The PDK used here is ASAP7 with modified .lib files: the timing, capacitance and power values were changed, while the .lef, .gds and wire RC files are unchanged. All results below are for the modified .lib, and differ from what the original PDK gives.

$ cat src/rtl/puck_pkg.sv
// Shared constants, types and velocity helpers for the puck sequencer.
// Positions are 13-bit signed internally so off-screen moves stay visible.
package puck_pkg;

  localparam int SCREEN_W      = 1024;
  localparam int SCREEN_H      = 768;
  localparam int RADIUS        = 16;
  localparam int PADDLE_RADIUS = 24;
  localparam int GOAL_TOP      = 284;
  localparam int GOAL_BOTTOM   = 484;
  localparam int SERVE_SPEED   = 3;
  localparam int MIN_BOUNCE    = 2;
  localparam int VMAX          = 7;

  localparam int XW = 11;
  localparam int YW = 10;
  localparam int VW = 5;
  localparam int PW = 13;
  localparam int DW = 24;

  typedef logic signed [PW-1:0] pos_t;
  typedef logic signed [VW-1:0] vel_t;
  typedef logic [DW-1:0]        dist_t;

  typedef enum logic [2:0] {
    S_IDLE,
    S_WAIT,
    S_MOVE,
    S_WALL,
    S_HIT1,
    S_HIT2,
    S_COMMIT,
    S_GOAL
  } state_t;

  localparam pos_t X_MAX = pos_t'(SCREEN_W - 2*RADIUS);
  localparam pos_t Y_MAX = pos_t'(SCREEN_H - 2*RADIUS);
  localparam pos_t G_TOP = pos_t'(GOAL_TOP);
  localparam pos_t G_BOT = pos_t'(GOAL_BOTTOM);

  localparam logic [XW-1:0] X_SERVE = XW'(SCREEN_W/2 - RADIUS);
  localparam logic [YW-1:0] Y_SERVE = YW'(SCREEN_H/2 - RADIUS);

  function automatic vel_t vabs(input vel_t v);
    return v[VW-1] ? -v : v;
  endfunction

  function automatic vel_t vclamp(input vel_t v);
    if (v > vel_t'(VMAX))
      return vel_t'(VMAX);
    if (v < -vel_t'(VMAX))
      return -vel_t'(VMAX);
    return v;
  endfunction

  // Paddle bounce: keep speed but never below MIN_BOUNCE, point along neg.
  function automatic vel_t bounce(input vel_t v, input logic neg);
    vel_t m;
    m = vabs(v);
    if (m < vel_t'(MIN_BOUNCE))
      m = vel_t'(MIN_BOUNCE);
    if (m > vel_t'(VMAX))
      m = vel_t'(VMAX);
    return neg ? -m : m;
  endfunction

endpackage

$ cat src/rtl/puck_if.sv
// Game-control / renderer side bundle of the puck sequencer.
// master = game logic and renderer, slave = puck_controller.
interface puck_if;
  import puck_pkg::*;

  logic          frame_start;
  logic          serve;
  logic          serve_dir;
  logic [XW-1:0] p1_x;
  logic [YW-1:0] p1_y;
  logic [XW-1:0] p2_x;
  logic [YW-1:0] p2_y;
  logic [XW-1:0] puck_x;
  logic [YW-1:0] puck_y;
  vel_t          vel_x;
  vel_t          vel_y;
  logic          display;
  logic          goal_left;
  logic          goal_right;
  logic          busy;

  modport master (
    output frame_start, serve, serve_dir,
    output p1_x, p1_y, p2_x, p2_y,
    input  puck_x, puck_y, vel_x, vel_y,
    input  display, goal_left, goal_right, busy
  );

  modport slave (
    input  frame_start, serve, serve_dir,
    input  p1_x, p1_y, p2_x, p2_y,
    output puck_x, puck_y, vel_x, vel_y,
    output display, goal_left, goal_right, busy
  );

endinterface

$ cat src/rtl/puck_dist_check.sv
// Two-stage circle overlap test: stage 1 registers centre deltas,
// stage 2 squares, compares against the reach and reports the axis.
module puck_dist_check
  import puck_pkg::*;
#(
  parameter int REACH = RADIUS + PADDLE_RADIUS
) (
  input  logic clock,
  input  logic reset,
  input  logic load,
  input  pos_t ax,
  input  pos_t ay,
  input  pos_t bx,
  input  pos_t by,
  output logic hit,
  output logic neg_x,
  output logic neg_y,
  output logic x_major
);

  localparam dist_t REACH2 = dist_t'(REACH * REACH);

  pos_t          dx, dy;
  logic [PW-1:0] mx, my;
  dist_t         sq;

  always_ff @(posedge clock or posedge reset) begin
    if (reset) begin
      dx <= '0;
      dy <= '0;
    end else if (load) begin
      dx <= ax - bx;
      dy <= ay - by;
    end
  end

  always_comb begin
    mx      = dx[PW-1] ? -dx : dx;
    my      = dy[PW-1] ? -dy : dy;
    sq      = DW'(mx) * DW'(mx) + DW'(my) * DW'(my);
    hit     = sq <= REACH2;
    neg_x   = dx[PW-1];
    neg_y   = dy[PW-1];
    x_major = mx >= my;
  end

endmodule

$ cat src/rtl/puck_controller.sv
// Per-frame puck motion sequencer: move, wall/goal, two paddle checks,
// then an atomic commit of position and velocity to the renderer.
module puck_controller
  import puck_pkg::*;
(
  input logic   clock,
  input logic   reset,
  puck_if.slave bus
);

  state_t        state, state_n;
  logic          phase, phase_n;
  pos_t          nx, ny, nx_n, ny_n;
  vel_t          vx, vy, vx_n, vy_n;
  logic [XW-1:0] px, px_n;
  logic [YW-1:0] py, py_n;
  vel_t          cvx, cvy, cvx_n, cvy_n;
  logic          gside, gside_n;

  pos_t tx, ty, ctr;
  vel_t tvx, tvy;
  logic in_goal;

  logic sel2, load;
  pos_t ax, ay, bx, by;
  logic hit, neg_x, neg_y, x_major;

  // The distance unit is shared: HIT1 feeds paddle 1, HIT2 paddle 2.
  assign sel2 = (state == S_HIT2);
  assign load = (state == S_HIT1 || state == S_HIT2) && !phase;
  assign ax   = nx + pos_t'(RADIUS);
  assign ay   = ny + pos_t'(RADIUS);
  assign bx   = pos_t'({2'b00, sel2 ? bus.p2_x : bus.p1_x})
              + pos_t'(PADDLE_RADIUS);
  assign by   = pos_t'({3'b000, sel2 ? bus.p2_y : bus.p1_y})
              + pos_t'(PADDLE_RADIUS);

  puck_dist_check u_dist (
    .clock   (clock),
    .reset   (reset),
    .load    (load),
    .ax      (ax),
    .ay      (ay),
    .bx      (bx),
    .by      (by),
    .hit     (hit),
    .neg_x   (neg_x),
    .neg_y   (neg_y),
    .x_major (x_major)
  );

  always_ff @(posedge clock or posedge reset) begin
    if (reset) begin
      state <= S_IDLE;
      phase <= 1'b0;
      nx    <= '0;
      ny    <= '0;
      vx    <= '0;
      vy    <= '0;
      px    <= X_SERVE;
      py    <= Y_SERVE;
      cvx   <= '0;
      cvy   <= '0;
      gside <= 1'b0;
    end else begin
      state <= state_n;
      phase <= phase_n;
      nx    <= nx_n;
      ny    <= ny_n;
      vx    <= vx_n;
      vy    <= vy_n;
      px    <= px_n;
      py    <= py_n;
      cvx   <= cvx_n;
      cvy   <= cvy_n;
      gside <= gside_n;
    end
  end

  always_comb begin
    state_n = state;
    phase_n = phase;
    nx_n    = nx;
    ny_n    = ny;
    vx_n    = vx;
    vy_n    = vy;
    px_n    = px;
    py_n    = py;
    cvx_n   = cvx;
    cvy_n   = cvy;
    gside_n = gside;
    tx      = nx;
    ty      = ny;
    tvx     = vx;
    tvy     = vy;
    ctr     = '0;
    in_goal = 1'b0;
    unique case (state)
      S_IDLE: begin
        if (bus.serve) begin
          cvx_n   = bus.serve_dir ? vel_t'(SERVE_SPEED)
                                  : -vel_t'(SERVE_SPEED);
          cvy_n   = vel_t'(1);
          state_n = S_WAIT;
        end
      end
      S_WAIT: begin
        if (bus.frame_start)
          state_n = S_MOVE;
      end
      S_MOVE: begin
        nx_n    = pos_t'({2'b00, px}) + pos_t'(cvx);
        ny_n    = pos_t'({3'b000, py}) + pos_t'(cvy);
        vx_n    = cvx;
        vy_n    = cvy;
        state_n = S_WALL;
      end
      S_WALL: begin
        if (ny[PW-1]) begin
          ty  = '0;
          tvy = vabs(vy);
        end else if (ny > Y_MAX) begin
          ty  = Y_MAX;
          tvy = -vabs(vy);
        end
        ctr     = ty + pos_t'(RADIUS);
        in_goal = (ctr >= G_TOP) && (ctr <= G_BOT);
        state_n = S_HIT1;
        phase_n = 1'b0;
        // A goal mouth overrides the side-wall reflection.
        if (nx[PW-1]) begin
          if (in_goal) begin
            state_n = S_GOAL;
            gside_n = 1'b1;
          end else begin
            tx  = '0;
            tvx = vabs(vx);
          end
        end else if (nx > X_MAX) begin
          if (in_goal) begin
            state_n = S_GOAL;
            gside_n = 1'b0;
          end else begin
            tx  = X_MAX;
            tvx = -vabs(vx);
          end
        end
        nx_n = tx;
        ny_n = ty;
        vx_n = tvx;
        vy_n = tvy;
      end
      S_HIT1, S_HIT2: begin
        phase_n = ~phase;
        if (phase) begin
          if (hit) begin
            if (x_major)
              vx_n = bounce(vx, neg_x);
            else
              vy_n = bounce(vy, neg_y);
          end
          state_n = (state == S_HIT1) ? S_HIT2 : S_COMMIT;
        end
      end
      S_COMMIT: begin
        px_n    = nx[XW-1:0];
        py_n    = ny[YW-1:0];
        cvx_n   = vclamp(vx);
        cvy_n   = vclamp(vy);
        state_n = S_WAIT;
      end
      S_GOAL: begin
        px_n    = X_SERVE;
        py_n    = Y_SERVE;
        cvx_n   = '0;
        cvy_n   = '0;
        state_n = S_IDLE;
      end
    endcase
  end

  assign bus.puck_x     = px;
  assign bus.puck_y     = py;
  assign bus.vel_x      = cvx;
  assign bus.vel_y      = cvy;
  assign bus.display    = 1'b1;
  assign bus.goal_left  = (state == S_GOAL) && gside;
  assign bus.goal_right = (state == S_GOAL) && !gside;
  assign bus.busy       = (state == S_MOVE) || (state == S_WALL)
                       || (state == S_HIT1) || (state == S_HIT2)
                       || (state == S_COMMIT);

endmodule

$ cat src/flat_wrapper.sv
// flat-port wrapper written by rule: the top's interface ports become plain ports
module puck_controller_flat import puck_pkg::*;
  (clock, reset, bus_frame_start, bus_serve, bus_serve_dir, bus_p1_x, bus_p1_y, bus_p2_x, bus_p2_y, bus_puck_x, bus_puck_y, bus_vel_x, bus_vel_y, bus_display, bus_goal_left, bus_goal_right, bus_busy);
  puck_if bus_i ();
  input logic clock;
  input logic reset;
  input wire logic [$bits(bus_i.frame_start)-1:0] bus_frame_start;
  input wire logic [$bits(bus_i.serve)-1:0] bus_serve;
  input wire logic [$bits(bus_i.serve_dir)-1:0] bus_serve_dir;
  input wire logic [$bits(bus_i.p1_x)-1:0] bus_p1_x;
  input wire logic [$bits(bus_i.p1_y)-1:0] bus_p1_y;
  input wire logic [$bits(bus_i.p2_x)-1:0] bus_p2_x;
  input wire logic [$bits(bus_i.p2_y)-1:0] bus_p2_y;
  output wire logic [$bits(bus_i.puck_x)-1:0] bus_puck_x;
  output wire logic [$bits(bus_i.puck_y)-1:0] bus_puck_y;
  output wire logic [$bits(bus_i.vel_x)-1:0] bus_vel_x;
  output wire logic [$bits(bus_i.vel_y)-1:0] bus_vel_y;
  output wire logic [$bits(bus_i.display)-1:0] bus_display;
  output wire logic [$bits(bus_i.goal_left)-1:0] bus_goal_left;
  output wire logic [$bits(bus_i.goal_right)-1:0] bus_goal_right;
  output wire logic [$bits(bus_i.busy)-1:0] bus_busy;
  assign bus_i.frame_start = bus_frame_start;
  assign bus_i.serve = bus_serve;
  assign bus_i.serve_dir = bus_serve_dir;
  assign bus_i.p1_x = bus_p1_x;
  assign bus_i.p1_y = bus_p1_y;
  assign bus_i.p2_x = bus_p2_x;
  assign bus_i.p2_y = bus_p2_y;
  assign bus_puck_x = bus_i.puck_x;
  assign bus_puck_y = bus_i.puck_y;
  assign bus_vel_x = bus_i.vel_x;
  assign bus_vel_y = bus_i.vel_y;
  assign bus_display = bus_i.display;
  assign bus_goal_left = bus_i.goal_left;
  assign bus_goal_right = bus_i.goal_right;
  assign bus_busy = bus_i.busy;
  puck_controller u_core (.clock(clock), .reset(reset), .bus(bus_i));
endmodule
$ cat config.mk
export PLATFORM = asap7
export DESIGN_NAME = puck_controller_flat
export DESIGN_NICKNAME = d
export VERILOG_FILES = /design/src/rtl/puck_pkg.sv /design/src/rtl/puck_if.sv /design/src/rtl/puck_dist_check.sv /design/src/rtl/puck_controller.sv /design/src/flat_wrapper.sv
export SDC_FILE = /design/constraint.sdc
export NUM_CORES = 1
export LEC_CHECK = 0
export ABC_CLOCK_PERIOD_IN_PS = 1078
export BUFFER_PORTS_ARGS = -buffer_cell BUFx2_ASAP7_75t_R
export CAP_MARGIN = 20
export CORE_MARGIN = 1
export CORE_UTILIZATION = 50
export CORNER = TC
export CTS_BUF_LIST = BUFx4_ASAP7_75t_R
export DETAILED_ROUTE_END_ITERATION = 8
export MAX_ROUTING_LAYER = M5
export PLACE_DENSITY = 0.71
export SETUP_SLACK_MARGIN = 40.0
export SLEW_MARGIN = 20
export SYNTH_ARGS = -nofsm -noshare
export SYNTH_HDL_FRONTEND = slang
export SYNTH_SLANG_ARGS = --single-unit
export TC_NLDM_LIB_FILES = /design/modified/asap7sc7p5t_AO_RVT_TT_nldm_211120.lib /design/modified/asap7sc7p5t_INVBUF_RVT_TT_nldm_220122.lib /design/modified/asap7sc7p5t_OA_RVT_TT_nldm_211120.lib /design/modified/asap7sc7p5t_SIMPLE_RVT_TT_nldm_211120.lib /design/modified/asap7sc7p5t_SEQ_RVT_TT_nldm_220123.lib
$ cat constraint.sdc
# times in ps, capacitances in fF
create_clock -name clock -period 1078 [get_ports clock]
set_clock_uncertainty 15 [all_clocks]
set_input_delay 0 -clock clock [delete_from_list [all_inputs] [get_ports clock]]
set_output_delay 0 -clock clock [all_outputs]
set_load 1 [all_outputs]
$ cat asap7_excerpts/config.mk
# Some lines of asap7/config.mk
# A value set with ?= is a default, which the design's own settings replace.
export DONT_USE_CELLS          = *x1p*_ASAP7* *xp*_ASAP7*
export DONT_USE_CELLS          += SDF* ICG*
export IO_PLACER_H             ?= M4
export IO_PLACER_V             ?= M5
export PLACE_DENSITY ?= 0.60
export MIN_ROUTING_LAYER       ?= M2
export MIN_CLK_ROUTING_LAYER   ?= M4
export MAX_ROUTING_LAYER       ?= M7
$ cat asap7_excerpts/tech.lef
# Some lines of asap7/lef/asap7_tech_1x_201209.lef
LAYER M1
  TYPE ROUTING ;
  DIRECTION VERTICAL ;
  PITCH 0.036 ;
  WIDTH 0.018 ;
END M1
LAYER M2
  TYPE ROUTING ;
  DIRECTION HORIZONTAL ;
  WIDTH 0.018 ;
  PITCH 0.045 0.036 ;
END M2
LAYER M3
  TYPE ROUTING ;
  DIRECTION VERTICAL ;
  PITCH 0.036 ;
  WIDTH 0.018 ;
END M3
LAYER M4
  TYPE ROUTING ;
  DIRECTION HORIZONTAL ;
  PITCH 0.048 ;
  WIDTH 0.024 ;
END M4
LAYER M5
  TYPE ROUTING ;
  DIRECTION VERTICAL ;
  PITCH 0.048 ;
  WIDTH 0.024 ;
END M5
LAYER M6
  TYPE ROUTING ;
  DIRECTION HORIZONTAL ;
  PITCH 0.064 ;
  WIDTH 0.032 ;
END M6
LAYER M7
  TYPE ROUTING ;
  DIRECTION VERTICAL ;
  PITCH 0.064 ;
  WIDTH 0.032 ;
  TYPE ROUTING ;
  DIRECTION VERTICAL ;
END M7
# Some lines of asap7/lef/asap7sc7p5t_28_R_1x_220121a.lef
SITE asap7sc7p5t
  CLASS CORE ;
  SIZE 0.054 BY 0.270 ;
END asap7sc7p5t
$ cat asap7_excerpts/setRC.tcl
# Some lines of asap7/setRC.tcl
# kohm/um and fF/um, for estimates until the routed wires are extracted.
set_layer_rc -layer M2 -resistance 4.62311E-02 -capacitance 1.84542E-01
set_layer_rc -layer M3 -resistance 3.63251E-02 -capacitance 1.53955E-01
set_layer_rc -layer M4 -resistance 2.03083E-02 -capacitance 1.89434E-01
set_layer_rc -layer M5 -resistance 1.93005E-02 -capacitance 1.71593E-01
set_layer_rc -layer M6 -resistance 1.18619E-02 -capacitance 1.76146E-01
set_layer_rc -layer M7 -resistance 1.25311E-02 -capacitance 1.47030E-01
set_wire_rc -signal -resistance 3.23151E-02 -capacitance 1.73323E-01
set_wire_rc -clock -resistance 5.13971E-02 -capacitance 1.44549E-01
$ cat asap7_excerpts/modified/cells.lib
/* Modified .lib (not the original ASAP7 values) */
/* Excerpt of the modified library that the flow read. It holds, for a selection of cell families,
   the type with the most instances after synthesis. Some cells of the worst setup path after
   synthesis are included. Some of that path's arcs have their delay table, with only the index
   points near the path's slews and loads. Where several tables fit an arc's edges, the slowest sets
   its delay; tables that set no delay on this path are left out. The other tables are samples, cut
   to their first index points. All files have the units and conditions of the first. Other cells,
   attributes and tables are omitted. */
/* /design/modified/asap7sc7p5t_AO_RVT_TT_nldm_211120.lib (modified) */
library (asap7sc7p5t_AO_RVT_TT_nldm_211120) {
  delay_model : table_lookup;
  capacitive_load_unit (1,ff);
  leakage_power_unit : "1pW";
  time_unit : "1ps";
  voltage_unit : "1V";
  input_threshold_pct_fall : 50;
  input_threshold_pct_rise : 50;
  nom_voltage : 0.7;
  output_threshold_pct_fall : 50;
  output_threshold_pct_rise : 50;
  slew_lower_threshold_pct_fall : 10;
  slew_lower_threshold_pct_rise : 10;
  slew_upper_threshold_pct_fall : 90;
  slew_upper_threshold_pct_rise : 90;
  lu_table_template (delay_template_7x7_x1) {
    variable_1 : input_net_transition;
    variable_2 : total_output_net_capacitance;
  }
  cell (AO21x1_ASAP7_75t_R) {
    area : 0.08748;
    leakage_power () {
      value : 99.4931;
    }
    pin (Y) {
      direction : output;
      function : "(A1 * A2) + (B)";
      timing () {
        related_pin : "A1";
        timing_sense : positive_unate;
        timing_type : combinational;
        cell_fall (delay_template_7x7_x1) {
          index_1 ("10, 20, 40");
          index_2 ("0.72, 1.44, 2.88");
          values ( \
            "15.2413, 17.4313, 21.2249", \
            "17.5877, 19.7692, 23.565", \
            "21.5421, 23.7979, 27.6453" \
          );
        }
      }
    }
    pin (A1) {
      direction : input;
      capacitance : 0.628308;
    }
    pin (A2) {
      direction : input;
      capacitance : 0.644123;
    }
    pin (B) {
      direction : input;
      capacitance : 0.644933;
    }
  }
}
/* /design/modified/asap7sc7p5t_INVBUF_RVT_TT_nldm_220122.lib (modified) */
library (asap7sc7p5t_INVBUF_RVT_TT_nldm_211120) {
  lu_table_template (delay_template_7x7_x1) {
    variable_1 : input_net_transition;
    variable_2 : total_output_net_capacitance;
  }
  cell (BUFx2_ASAP7_75t_R) {
    area : 0.0729;
    leakage_power () {
      value : 132.333;
    }
    pin (Y) {
      direction : output;
      function : "A";
      timing () {
        related_pin : "A";
        timing_sense : positive_unate;
        timing_type : combinational;
        cell_rise (delay_template_7x7_x1) {
          index_1 ("5, 10, 20, 40");
          index_2 ("5.76, 11.52");
          values ( \
            "16.7211, 24.0143", \
            "17.88, 25.1297", \
            "19.8671, 27.1151", \
            "23.3874, 30.6664" \
          );
        }
      }
    }
    pin (A) {
      direction : input;
      capacitance : 0.491537;
    }
  }
  cell (INVx1_ASAP7_75t_R) {
    area : 0.04374;
    leakage_power () {
      value : 31.2069;
    }
    pin (Y) {
      direction : output;
      function : "!A";
      timing () {
        related_pin : "A";
        timing_sense : negative_unate;
        timing_type : combinational;
        cell_rise (delay_template_7x7_x1) {
          index_1 ("5, 10, 20");
          index_2 ("2.88, 5.76");
          values ( \
            "12.9277, 22.3897", \
            "14.3697, 23.8525", \
            "17.5666, 26.9397" \
          );
        }
      }
    }
    pin (A) {
      direction : input;
      capacitance : 0.77491;
    }
  }
}
/* /design/modified/asap7sc7p5t_OA_RVT_TT_nldm_211120.lib (modified) */
library (asap7sc7p5t_OA_RVT_TT_nldm_211120) {
  lu_table_template (delay_template_7x7_x1) {
    variable_1 : input_net_transition;
    variable_2 : total_output_net_capacitance;
  }
  cell (OA211x2_ASAP7_75t_R) {
    area : 0.11664;
    pin (Y) {
      direction : output;
      function : "(A1 * B * C) + (A2 * B * C)";
      timing () {
        related_pin : "A1";
        timing_sense : positive_unate;
        timing_type : combinational;
        cell_rise (delay_template_7x7_x1) {
          index_1 ("5, 10, 20");
          index_2 ("1.44, 2.88");
          values ( \
            "24.4862, 28.3831", \
            "25.7977, 29.6995", \
            "28.6786, 32.5662" \
          );
        }
      }
    }
    pin (A1) {
      direction : input;
      capacitance : 0.536901;
    }
    pin (A2) {
      direction : input;
      capacitance : 0.568599;
    }
    pin (B) {
      direction : input;
      capacitance : 0.433193;
    }
    pin (C) {
      direction : input;
      capacitance : 0.444899;
    }
  }
  cell (OA21x2_ASAP7_75t_R) {
    area : 0.10206;
    leakage_power () {
      value : 142.258;
    }
    pin (Y) {
      direction : output;
      function : "(A1 * B) + (A2 * B)";
    }
    pin (A1) {
      direction : input;
      capacitance : 0.610152;
    }
    pin (A2) {
      direction : input;
      capacitance : 0.64338;
    }
    pin (B) {
      direction : input;
      capacitance : 0.629919;
    }
  }
}
/* /design/modified/asap7sc7p5t_SIMPLE_RVT_TT_nldm_211120.lib (modified) */
library (asap7sc7p5t_SIMPLE_RVT_TT_nldm_211120) {
  lu_table_template (delay_template_7x7_x1) {
    variable_1 : input_net_transition;
    variable_2 : total_output_net_capacitance;
  }
  power_lut_template (power_template_7x7_x1) {
    variable_1 : input_transition_time;
    variable_2 : total_output_net_capacitance;
  }
  cell (AND2x2_ASAP7_75t_R) {
    area : 0.08748;
    leakage_power () {
      value : 103.352;
    }
    pin (Y) {
      direction : output;
      function : "(A * B)";
      timing () {
        related_pin : "B";
        timing_sense : positive_unate;
        timing_type : combinational;
        cell_rise (delay_template_7x7_x1) {
          index_1 ("20, 40");
          index_2 ("1.44, 2.88");
          values ( \
            "13.0087, 14.9412", \
            "15.7602, 17.74" \
          );
        }
      }
    }
    pin (A) {
      direction : input;
      capacitance : 0.608991;
    }
    pin (B) {
      direction : input;
      capacitance : 0.663166;
    }
  }
  cell (FAx1_ASAP7_75t_R) {
    area : 0.20412;
    leakage_power () {
      value : 203.701;
    }
    pin (CON) {
      direction : output;
      function : "(!A * !B) + (!A * !CI) + (!B * !CI)";
      internal_power () {
        related_pin : "CI";
        when : "(!A * B)";
        rise_power (power_template_7x7_x1) {
          index_1 ("5, 10, 20");
          index_2 ("0.72, 1.44, 2.88");
          values ( \
            "0.176954, 0.177641, 0.178292", \
            "0.175702, 0.176307, 0.177107", \
            "0.171882, 0.173717, 0.174852" \
          );
        }
      }
    }
    pin (SN) {
      direction : output;
      function : "(A * B * !CI) + (A * !B * CI) + (!A * B * CI) + (!A * !B * !CI)";
      timing () {
        related_pin : "B";
        timing_sense : positive_unate;
        timing_type : combinational;
        when : "(A * !CI)";
        cell_rise (delay_template_7x7_x1) {
          index_1 ("5, 10, 20, 40");
          index_2 ("2.88, 5.76");
          values ( \
            "50.1806, 85.6275", \
            "51.2575, 86.6467", \
            "53.5143, 89.0274", \
            "57.7522, 93.2414" \
          );
        }
      }
    }
    pin (A) {
      direction : input;
      capacitance : 1.99139;
    }
    pin (B) {
      direction : input;
      capacitance : 2.17641;
    }
    pin (CI) {
      direction : input;
      capacitance : 1.62896;
    }
  }
  cell (NAND2x1_ASAP7_75t_R) {
    area : 0.08748;
    leakage_power () {
      value : 67.5143;
    }
    pin (Y) {
      direction : output;
      function : "(!A) + (!B)";
      timing () {
        related_pin : "A";
        timing_sense : negative_unate;
        timing_type : combinational;
        cell_rise (delay_template_7x7_x1) {
          index_1 ("5, 10");
          index_2 ("0.72, 1.44");
          values ( \
            "7.99037, 10.2728", \
            "9.31123, 11.6686" \
          );
        }
      }
    }
    pin (A) {
      direction : input;
      capacitance : 1.14861;
    }
    pin (B) {
      direction : input;
      capacitance : 1.14878;
    }
  }
  cell (NOR2x1_ASAP7_75t_R) {
    area : 0.08748;
    leakage_power () {
      value : 70.574;
    }
    pin (Y) {
      direction : output;
      function : "(!A * !B)";
      timing () {
        related_pin : "A";
        timing_sense : negative_unate;
        timing_type : combinational;
        cell_rise (delay_template_7x7_x1) {
          index_1 ("5, 10");
          index_2 ("0.72, 1.44, 2.88");
          values ( \
            "8.83134, 11.501, 16.7604", \
            "10.2621, 12.9529, 18.2395" \
          );
        }
      }
    }
    pin (A) {
      direction : input;
      capacitance : 0.881197;
    }
    pin (B) {
      direction : input;
      capacitance : 0.895118;
    }
  }
  cell (OR2x2_ASAP7_75t_R) {
    area : 0.08748;
    leakage_power () {
      value : 129.16;
    }
    pin (Y) {
      direction : output;
      function : "(A) + (B)";
    }
    pin (A) {
      direction : input;
      capacitance : 0.542187;
    }
    pin (B) {
      direction : input;
      capacitance : 0.557217;
    }
  }
  cell (OR5x1_ASAP7_75t_R) {
    area : 0.11664;
    pin (Y) {
      direction : output;
      function : "(A) + (B) + (C) + (D) + (E)";
      timing () {
        related_pin : "B";
        timing_sense : positive_unate;
        timing_type : combinational;
        cell_rise (delay_template_7x7_x1) {
          index_1 ("5, 10, 20");
          index_2 ("1.44, 2.88, 5.76");
          values ( \
            "13.3615, 17.2231, 24.6995", \
            "14.5116, 18.3804, 25.8542", \
            "16.7186, 20.5776, 28.061" \
          );
        }
      }
    }
    pin (A) {
      direction : input;
      capacitance : 0.552827;
    }
    pin (B) {
      direction : input;
      capacitance : 0.502544;
    }
    pin (C) {
      direction : input;
      capacitance : 0.500766;
    }
    pin (D) {
      direction : input;
      capacitance : 0.501441;
    }
    pin (E) {
      direction : input;
      capacitance : 0.54136;
    }
  }
  cell (TIEHIx1_ASAP7_75t_R) {
    area : 0.04374;
    leakage_power () {
      value : 0.666393;
    }
    pin (H) {
      direction : output;
      function : "1";
    }
  }
  cell (XNOR2x2_ASAP7_75t_R) {
    area : 0.16038;
    leakage_power () {
      value : 234.172;
    }
    pin (Y) {
      direction : output;
      function : "(A * B) + (!A * !B)";
      timing () {
        related_pin : "A";
        timing_sense : negative_unate;
        timing_type : combinational;
        when : "!B";
        cell_fall (delay_template_7x7_x1) {
          index_1 ("80, 160");
          index_2 ("1.44, 2.88");
          values ( \
            "28.3434, 30.3992", \
            "33.5515, 35.6133" \
          );
        }
      }
      internal_power () {
        related_pin : "B";
        when : "!A";
        rise_power (power_template_7x7_x1) {
          index_1 ("5, 10, 20");
          index_2 ("1.44, 2.88, 5.76");
          values ( \
            "0.53866, 0.547282, 0.555754", \
            "0.534305, 0.54257, 0.550732", \
            "0.527892, 0.536157, 0.544783" \
          );
        }
      }
    }
    pin (A) {
      direction : input;
      capacitance : 0.81703;
    }
    pin (B) {
      direction : input;
      capacitance : 0.789892;
    }
  }
}
/* /design/modified/asap7sc7p5t_SEQ_RVT_TT_nldm_220123.lib (modified) */
library (asap7sc7p5t_SEQ_RVT_TT_nldm_220123) {
  lu_table_template (delay_template_7x7) {
    variable_1 : input_net_transition;
    variable_2 : total_output_net_capacitance;
  }
  power_lut_template (passive_power_template_7x1) {
    variable_1 : input_transition_time;
  }
  cell (DFFASRHQNx1_ASAP7_75t_R) {
    area : 0.37908;
    leakage_power () {
      value : 251.043;
    }
    pin (QN) {
      direction : output;
      function : "IQN";
      timing () {
        related_pin : "CLK";
        timing_sense : non_unate;
        timing_type : rising_edge;
        cell_fall (delay_template_7x7) {
          index_1 ("5, 10");
          index_2 ("0.72, 1.44");
          values ( \
            "28.2508, 31.3918", \
            "29.175, 32.3233" \
          );
        }
      }
    }
    pin (CLK) {
      direction : input;
      capacitance : 0.569366;
      internal_power () {
        when : "(!D * !RESETN * !SETN * !QN)";
        rise_power (passive_power_template_7x1) {
          index_1 ("5, 10, 20");
          values ( \
            "0.19759, 0.19544, 0.191829" \
          );
        }
      }
    }
    pin (D) {
      direction : input;
      capacitance : 0.690865;
    }
    pin (RESETN) {
      direction : input;
      capacitance : 0.909942;
    }
    pin (SETN) {
      direction : input;
      capacitance : 1.32772;
    }
    ff (IQN,IQNN) {
      clear : "!SETN";
      clocked_on : "CLK";
      next_state : "!D";
      preset : "!RESETN";
    }
  }
}
The following results are with the modified .lib, not the original.
# ---- The excerpt's cells in the synthesized netlist
# cell n total_area_um2
set synth_cells_by_type {}
lappend synth_cells_by_type {INVx1 380 16.621}
lappend synth_cells_by_type {XNOR2x2 185 29.670}
lappend synth_cells_by_type {FAx1 173 35.313}
lappend synth_cells_by_type {AND2x2 169 14.784}
lappend synth_cells_by_type {BUFx2 128 9.331}
lappend synth_cells_by_type {AO21x1 121 10.585}
lappend synth_cells_by_type {DFFASRHQNx1 95 36.013}
lappend synth_cells_by_type {NAND2x1 92 8.048}
lappend synth_cells_by_type {OA21x2 76 7.757}
lappend synth_cells_by_type {NOR2x1 72 6.299}
lappend synth_cells_by_type {OR2x2 48 4.199}
lappend synth_cells_by_type {OA211x2 33 3.849}
lappend synth_cells_by_type {OR5x1 7 0.816}
lappend synth_cells_by_type {TIEHIx1 1 0.044}
lappend synth_cells_by_type {{other types (27)} 564 70.771}
lappend synth_cells_by_type {total 2144 254.100}

# ---- Cell delays on the worst setup path before layout
# OpenSTA, ideal clock, no wires.
dict set report synth_launch {
  kind {register to register}
  launch_clock_arrival_ps 0.0
}
# cell arc edges in_slew_ps fanout load_fF arc_delay_ps t_out_ps
set synth_path_arcs {}
lappend synth_path_arcs {DFFASRHQNx1 CLK->QN rise->fall 0.0 1 0.49 26.3 26.3}
lappend synth_path_arcs {BUFx2 A->Y fall->fall 10.3 8 6.53 18.8 45.2}
lappend synth_path_arcs {AND4x1 A->Y fall->fall 16.5 1 0.49 9.3 54.5}
lappend synth_path_arcs {BUFx2 A->Y fall->fall 4.0 8 6.49 17.4 71.9}
lappend synth_path_arcs {AO21x1 A1->Y fall->fall 16.4 1 0.81 17.0 88.9}
lappend synth_path_arcs {XOR2x2 B->Y fall->rise 7.6 4 2.15 20.1 109.0}
lappend synth_path_arcs {BUFx2 A->Y rise->rise 9.0 10 7.89 20.3 129.3}
lappend synth_path_arcs {BUFx2 A->Y rise->rise 24.0 10 6.50 21.5 150.9}
lappend synth_path_arcs {AND2x2 B->Y rise->rise 20.3 1 2.18 14.0 164.9}
lappend synth_path_arcs {FAx1 B->SN rise->fall 8.1 1 0.77 27.1 192.0}
lappend synth_path_arcs {INVx1 A->Y fall->rise 18.4 2 3.61 19.4 211.5}
lappend synth_path_arcs {FAx1 CI->SN rise->fall 29.0 1 0.77 31.4 242.8}
lappend synth_path_arcs {{[... 9 more ...]} n/a n/a n/a n/a n/a n/a n/a}
lappend synth_path_arcs {FAx1 B->SN rise->rise 19.4 5 3.91 66.1 501.3}
lappend synth_path_arcs {XNOR2x2 A->Y rise->fall 80.4 4 2.39 29.7 531.0}
lappend synth_path_arcs {OR4x1 C->Y fall->fall 9.1 2 1.04 25.1 556.2}
lappend synth_path_arcs {OA211x2 B->Y fall->fall 10.6 1 0.54 32.5 588.6}
lappend synth_path_arcs {OA31x2 B1->Y fall->fall 11.8 3 2.01 28.6 617.3}
lappend synth_path_arcs {AOI211x1 A1->Y fall->rise 14.4 2 1.38 14.0 631.2}
lappend synth_path_arcs {OA211x2 A1->Y rise->rise 19.8 1 0.57 26.3 657.5}
lappend synth_path_arcs {OA211x2 A2->Y rise->rise 10.0 1 0.49 22.8 680.2}
lappend synth_path_arcs {OR5x1 B->Y rise->rise 9.7 2 1.96 15.8 696.1}
lappend synth_path_arcs {AOI211x1 A2->Y rise->fall 14.2 6 4.19 27.2 723.3}
lappend synth_path_arcs {OA211x2 C->Y fall->fall 45.2 1 1.08 47.6 770.9}
lappend synth_path_arcs {OAI22x1 B1->Y fall->rise 13.7 1 0.69 13.5 784.3}
dict set report synth_path_end {
  arrival_ps 784.3
  required_time_ps 1047.9
  slack_ps 263.6
}

The following results are with the modified .lib, not the original.
==> summary.md <==
| Metric | Value |
|---|---|
| Worst Path Buf+Inv | `6` |
| WL final | `5310 um` |
| M3 WL | `2870 um` |
| Leading area contributor after synthesis | `DFFASRHQNx1` |
| Period utilization | `80.1%` |
| Fin cells | `2391` |
| DRC Markers | `0` |
| Clock sink count | `95` |
| Initial DRC count | `536` |
| Critical path arrival | `887 ps` |
| Initial core utilization | `50.5%` |
| Fin nets | `2440` |
| Post-route ant nets | `0` |
| Wire per inst | `2.22 um` |
| Slew headroom | `40.1%` |
| Via count | `18274` |
| Clk Latency, worst-skew pair | `43 ps` |
| Clock buffer count from CTS | `9` |
| Fillers | `2569` |
| Number of global-route vias before repair | `16941` |
| Least-Margin Pin Slew | `192 ps` |
| Library cells used by synthesis | `41` |
| CP peak stage delay | `71 ps` |
| CTS Buffer Depth | `2` |
| Seq/Total Area, Yosys | `14.2%` |
| Max cap viols | `0` |
| M2 WL | `1880 um` |
| Chip width | `24.5 um` |
| # IOs | `82` |
| Setup tns final | `0 ps` |
| Largest delay share family, worst path | `adder cells` |
| Detail Placement HPWL | `4320 um` |
| Final setup violating endpoints | `0` |
| Most common cell after layout, fill and taps aside | `INVx1` |
| YS warnings | `1` |
| Clk slew on worst S/H paths | `21 ps` |
| WS Path Type | `register to register` |
| Worst Hold Class | `primary input to register` |
| Crit-path slowest cell | `FAx1` |
| Synth Register Bits | `95` |
| Largest net degree at the start of global routing | `59` |
| Final Hold Vio Count | `0` |
| Syn_area_per_cell | `0.119 um^2` |
| Vias per cell | `7.64` |
| Root buf cell | `BUFx4` |
| Fraction of layout cells with a size suffix above 1 | `36.7%` |
| Slew Viols, Final | `0` |
| Top cells by area, synth | `DFFASRHQNx1 (14%), FAx1 (14%), XNOR2x2 (12%)` |
| Die area | `602 um^2` |
| Die height | `24.5 um` |
| Required @ worst endpoint | `1102 ps` |
| H-Tree Level Count | `3` |
| Placer Congestion | `0.652` |
| Placed Cells incl. Taps | `2361` |
| Post-CTS sizing | `0` |
| Critical Path End Type | `register` |
| Crit Path Max Fanout | `22` |
| Port bufs | `80` |
| First-pass GRT wire length | `8490 um` |
| Commonest cells after routing, fill and taps aside | `INVx1 (379), XNOR2x2 (185), FAx1 (173)` |
| Total global routing overflow | `0` |
| Util after Layout | `52.1%` |
| M4 Wirelength | `465 um` |
| Setup crit start kind | `register` |
| Cell area after synthesis | `254 um^2` |
| Syn Inst Count | `2144` |
| Most used cell, CP | `FAx1` |
| Core ar. | `503 um^2` |
| Drt pass-1 iters | `4` |
| Min Tclk post-route | `863 ps` |
| Status | `finished clean` |
| Hold slack | `3.02 ps` |
| CTS tree | `built` |
| Post-synth top area share | `14.2%` |
| Area grow syn2layout | `3.22%` |
| Total GRT Usage | `13.8%` |
| Unrepaired setup endpoints after global routing | `no` |
| FP Rows | `83` |
| F_max | `1160 MHz` |
| # diodes | `0` |
[tightest hold or removal path: stages]
cell and delay, ps:
BUFx2 8, BUFx2 12, OA21x2 18, OA211x2 24, AOI21x1 6
[stage by stage]
| step | instance area (um^2) | worst slack [ps] |
|---|---|---|
| after floorplan | 258 | 264 |
| after global placement | 260 | 226 |
| after detailed placement | 260 | 215 |
| after CTS | 262 | 212 |
| after global routing | 262 | 175 |
| final | 262 | 215 |
[routing by layer]
layer  share of wire (%)  global-route usage [%]  vias up
M5                   1.7                    1.76        0
M7                     0                       -        -
M6                     0                       -        0
M1                     -                       -     6650
M3                    54                    23.8     1115
M2                    35                    24.3    10442
M4                   8.8                    1.04       67
[registers in the layout, indices dropped and copies added, names as in the netlist]
signal             cells
u_core.nx             13
u_core.u_dist.dx      13
u_core.u_dist.dy      13
u_core.ny             12
u_core.bus.puck_x     11
u_core.bus.puck_y     10
u_core.vx              5
u_core.vy              5
u_core.bus.vel_x       4
u_core.bus.vel_y       4
u_core.state           3
u_core.gside           1
u_core.phase           1
[cells in the mapped netlist]
cell and n:
AO21x1 121, NAND2x1 92, DFFASRHQNx1 95, XNOR2x2 185, OA21x2 76, BUFx3 2, AND2x4 1, AO221x1 12
MAJx2 58, FAx1 173, AND4x1 44, AND3x1 94, AO211x2 4, OAI22x1 18, OAI21x1 34, OA222x2 4
NAND3x1 3, OR5x1 7, AOI221x1 1, OR3x1 48, AO32x1 23, OR2x2 48, OA22x2 9, XOR2x2 83
NOR2x1 72, AOI22x1 4, AND2x2 169, INVx1 380, AND5x1 8, AO31x2 13, BUFx2 128, OA211x2 33
OA221x2 1, TIEHIx1 1, OA31x2 13, BUFx6f 2, AO22x1 9, OR4x1 26, AOI21x1 43, AOI211x1 6
MAJx3 1
[kinds of logic (layout without fill, tap and decap cells)]
kind of cell               after synthesis  in the layout  synth area share, %
AOI/OAI and AO/OA                      424            424                 19.8
DFF                                     95             95                 14.2
and+or+nand+nor                        612            612                 21.8
other                                    1             96               0.0172
xor gates and xnor gates               268            268                 16.9
adders and majority gates              232            232                 16.9
buffers and inverters                  512            498                 10.4
[final timing paths]
kind | slack, ps | from | endpoint | cells after the start
hold reg to reg | 19 | u_core.bus.puck_y[3] | u_core.bus.puck_y[3] | 1
setup / recovery | 215 | u_core.u_dist.dy[0] | u_core.vx[2] | 29
hold / removal | 3 | bus_serve | u_core.state[1] | 5
setup reg to reg | 215 | u_core.u_dist.dy[0] | u_core.vx[2] | 29
max in group asynchronous | 915 | reset | u_core.bus.puck_x[4] | 5
min in group asynchronous | 9 | reset | u_core.vy[1] | 4
[layout make-up]
class	count	area [um^2]	share of cell area, %
clock buffers	9	0.919	0.350
multi-input cells	1536	192	73.1
well taps	166	4.84	1.85
clock inverters	7	0.496	0.189
flip-flops and latches	95	36.0	13.7
inverters	380	16.7	6.35
tie cells	96	4.20	1.60
repair buffers	102	7.55	2.88
[repair_timing]
item / CTS / global route
hold endpoints to repair: 46 / 1
hold buffers: 13 / 1
setup endpoints to repair: 0 / 0
setup buffers: 0 / 0
Power is not shown: default switching activity piles up to over one toggle a cycle in this logic, so the estimate is an artifact.
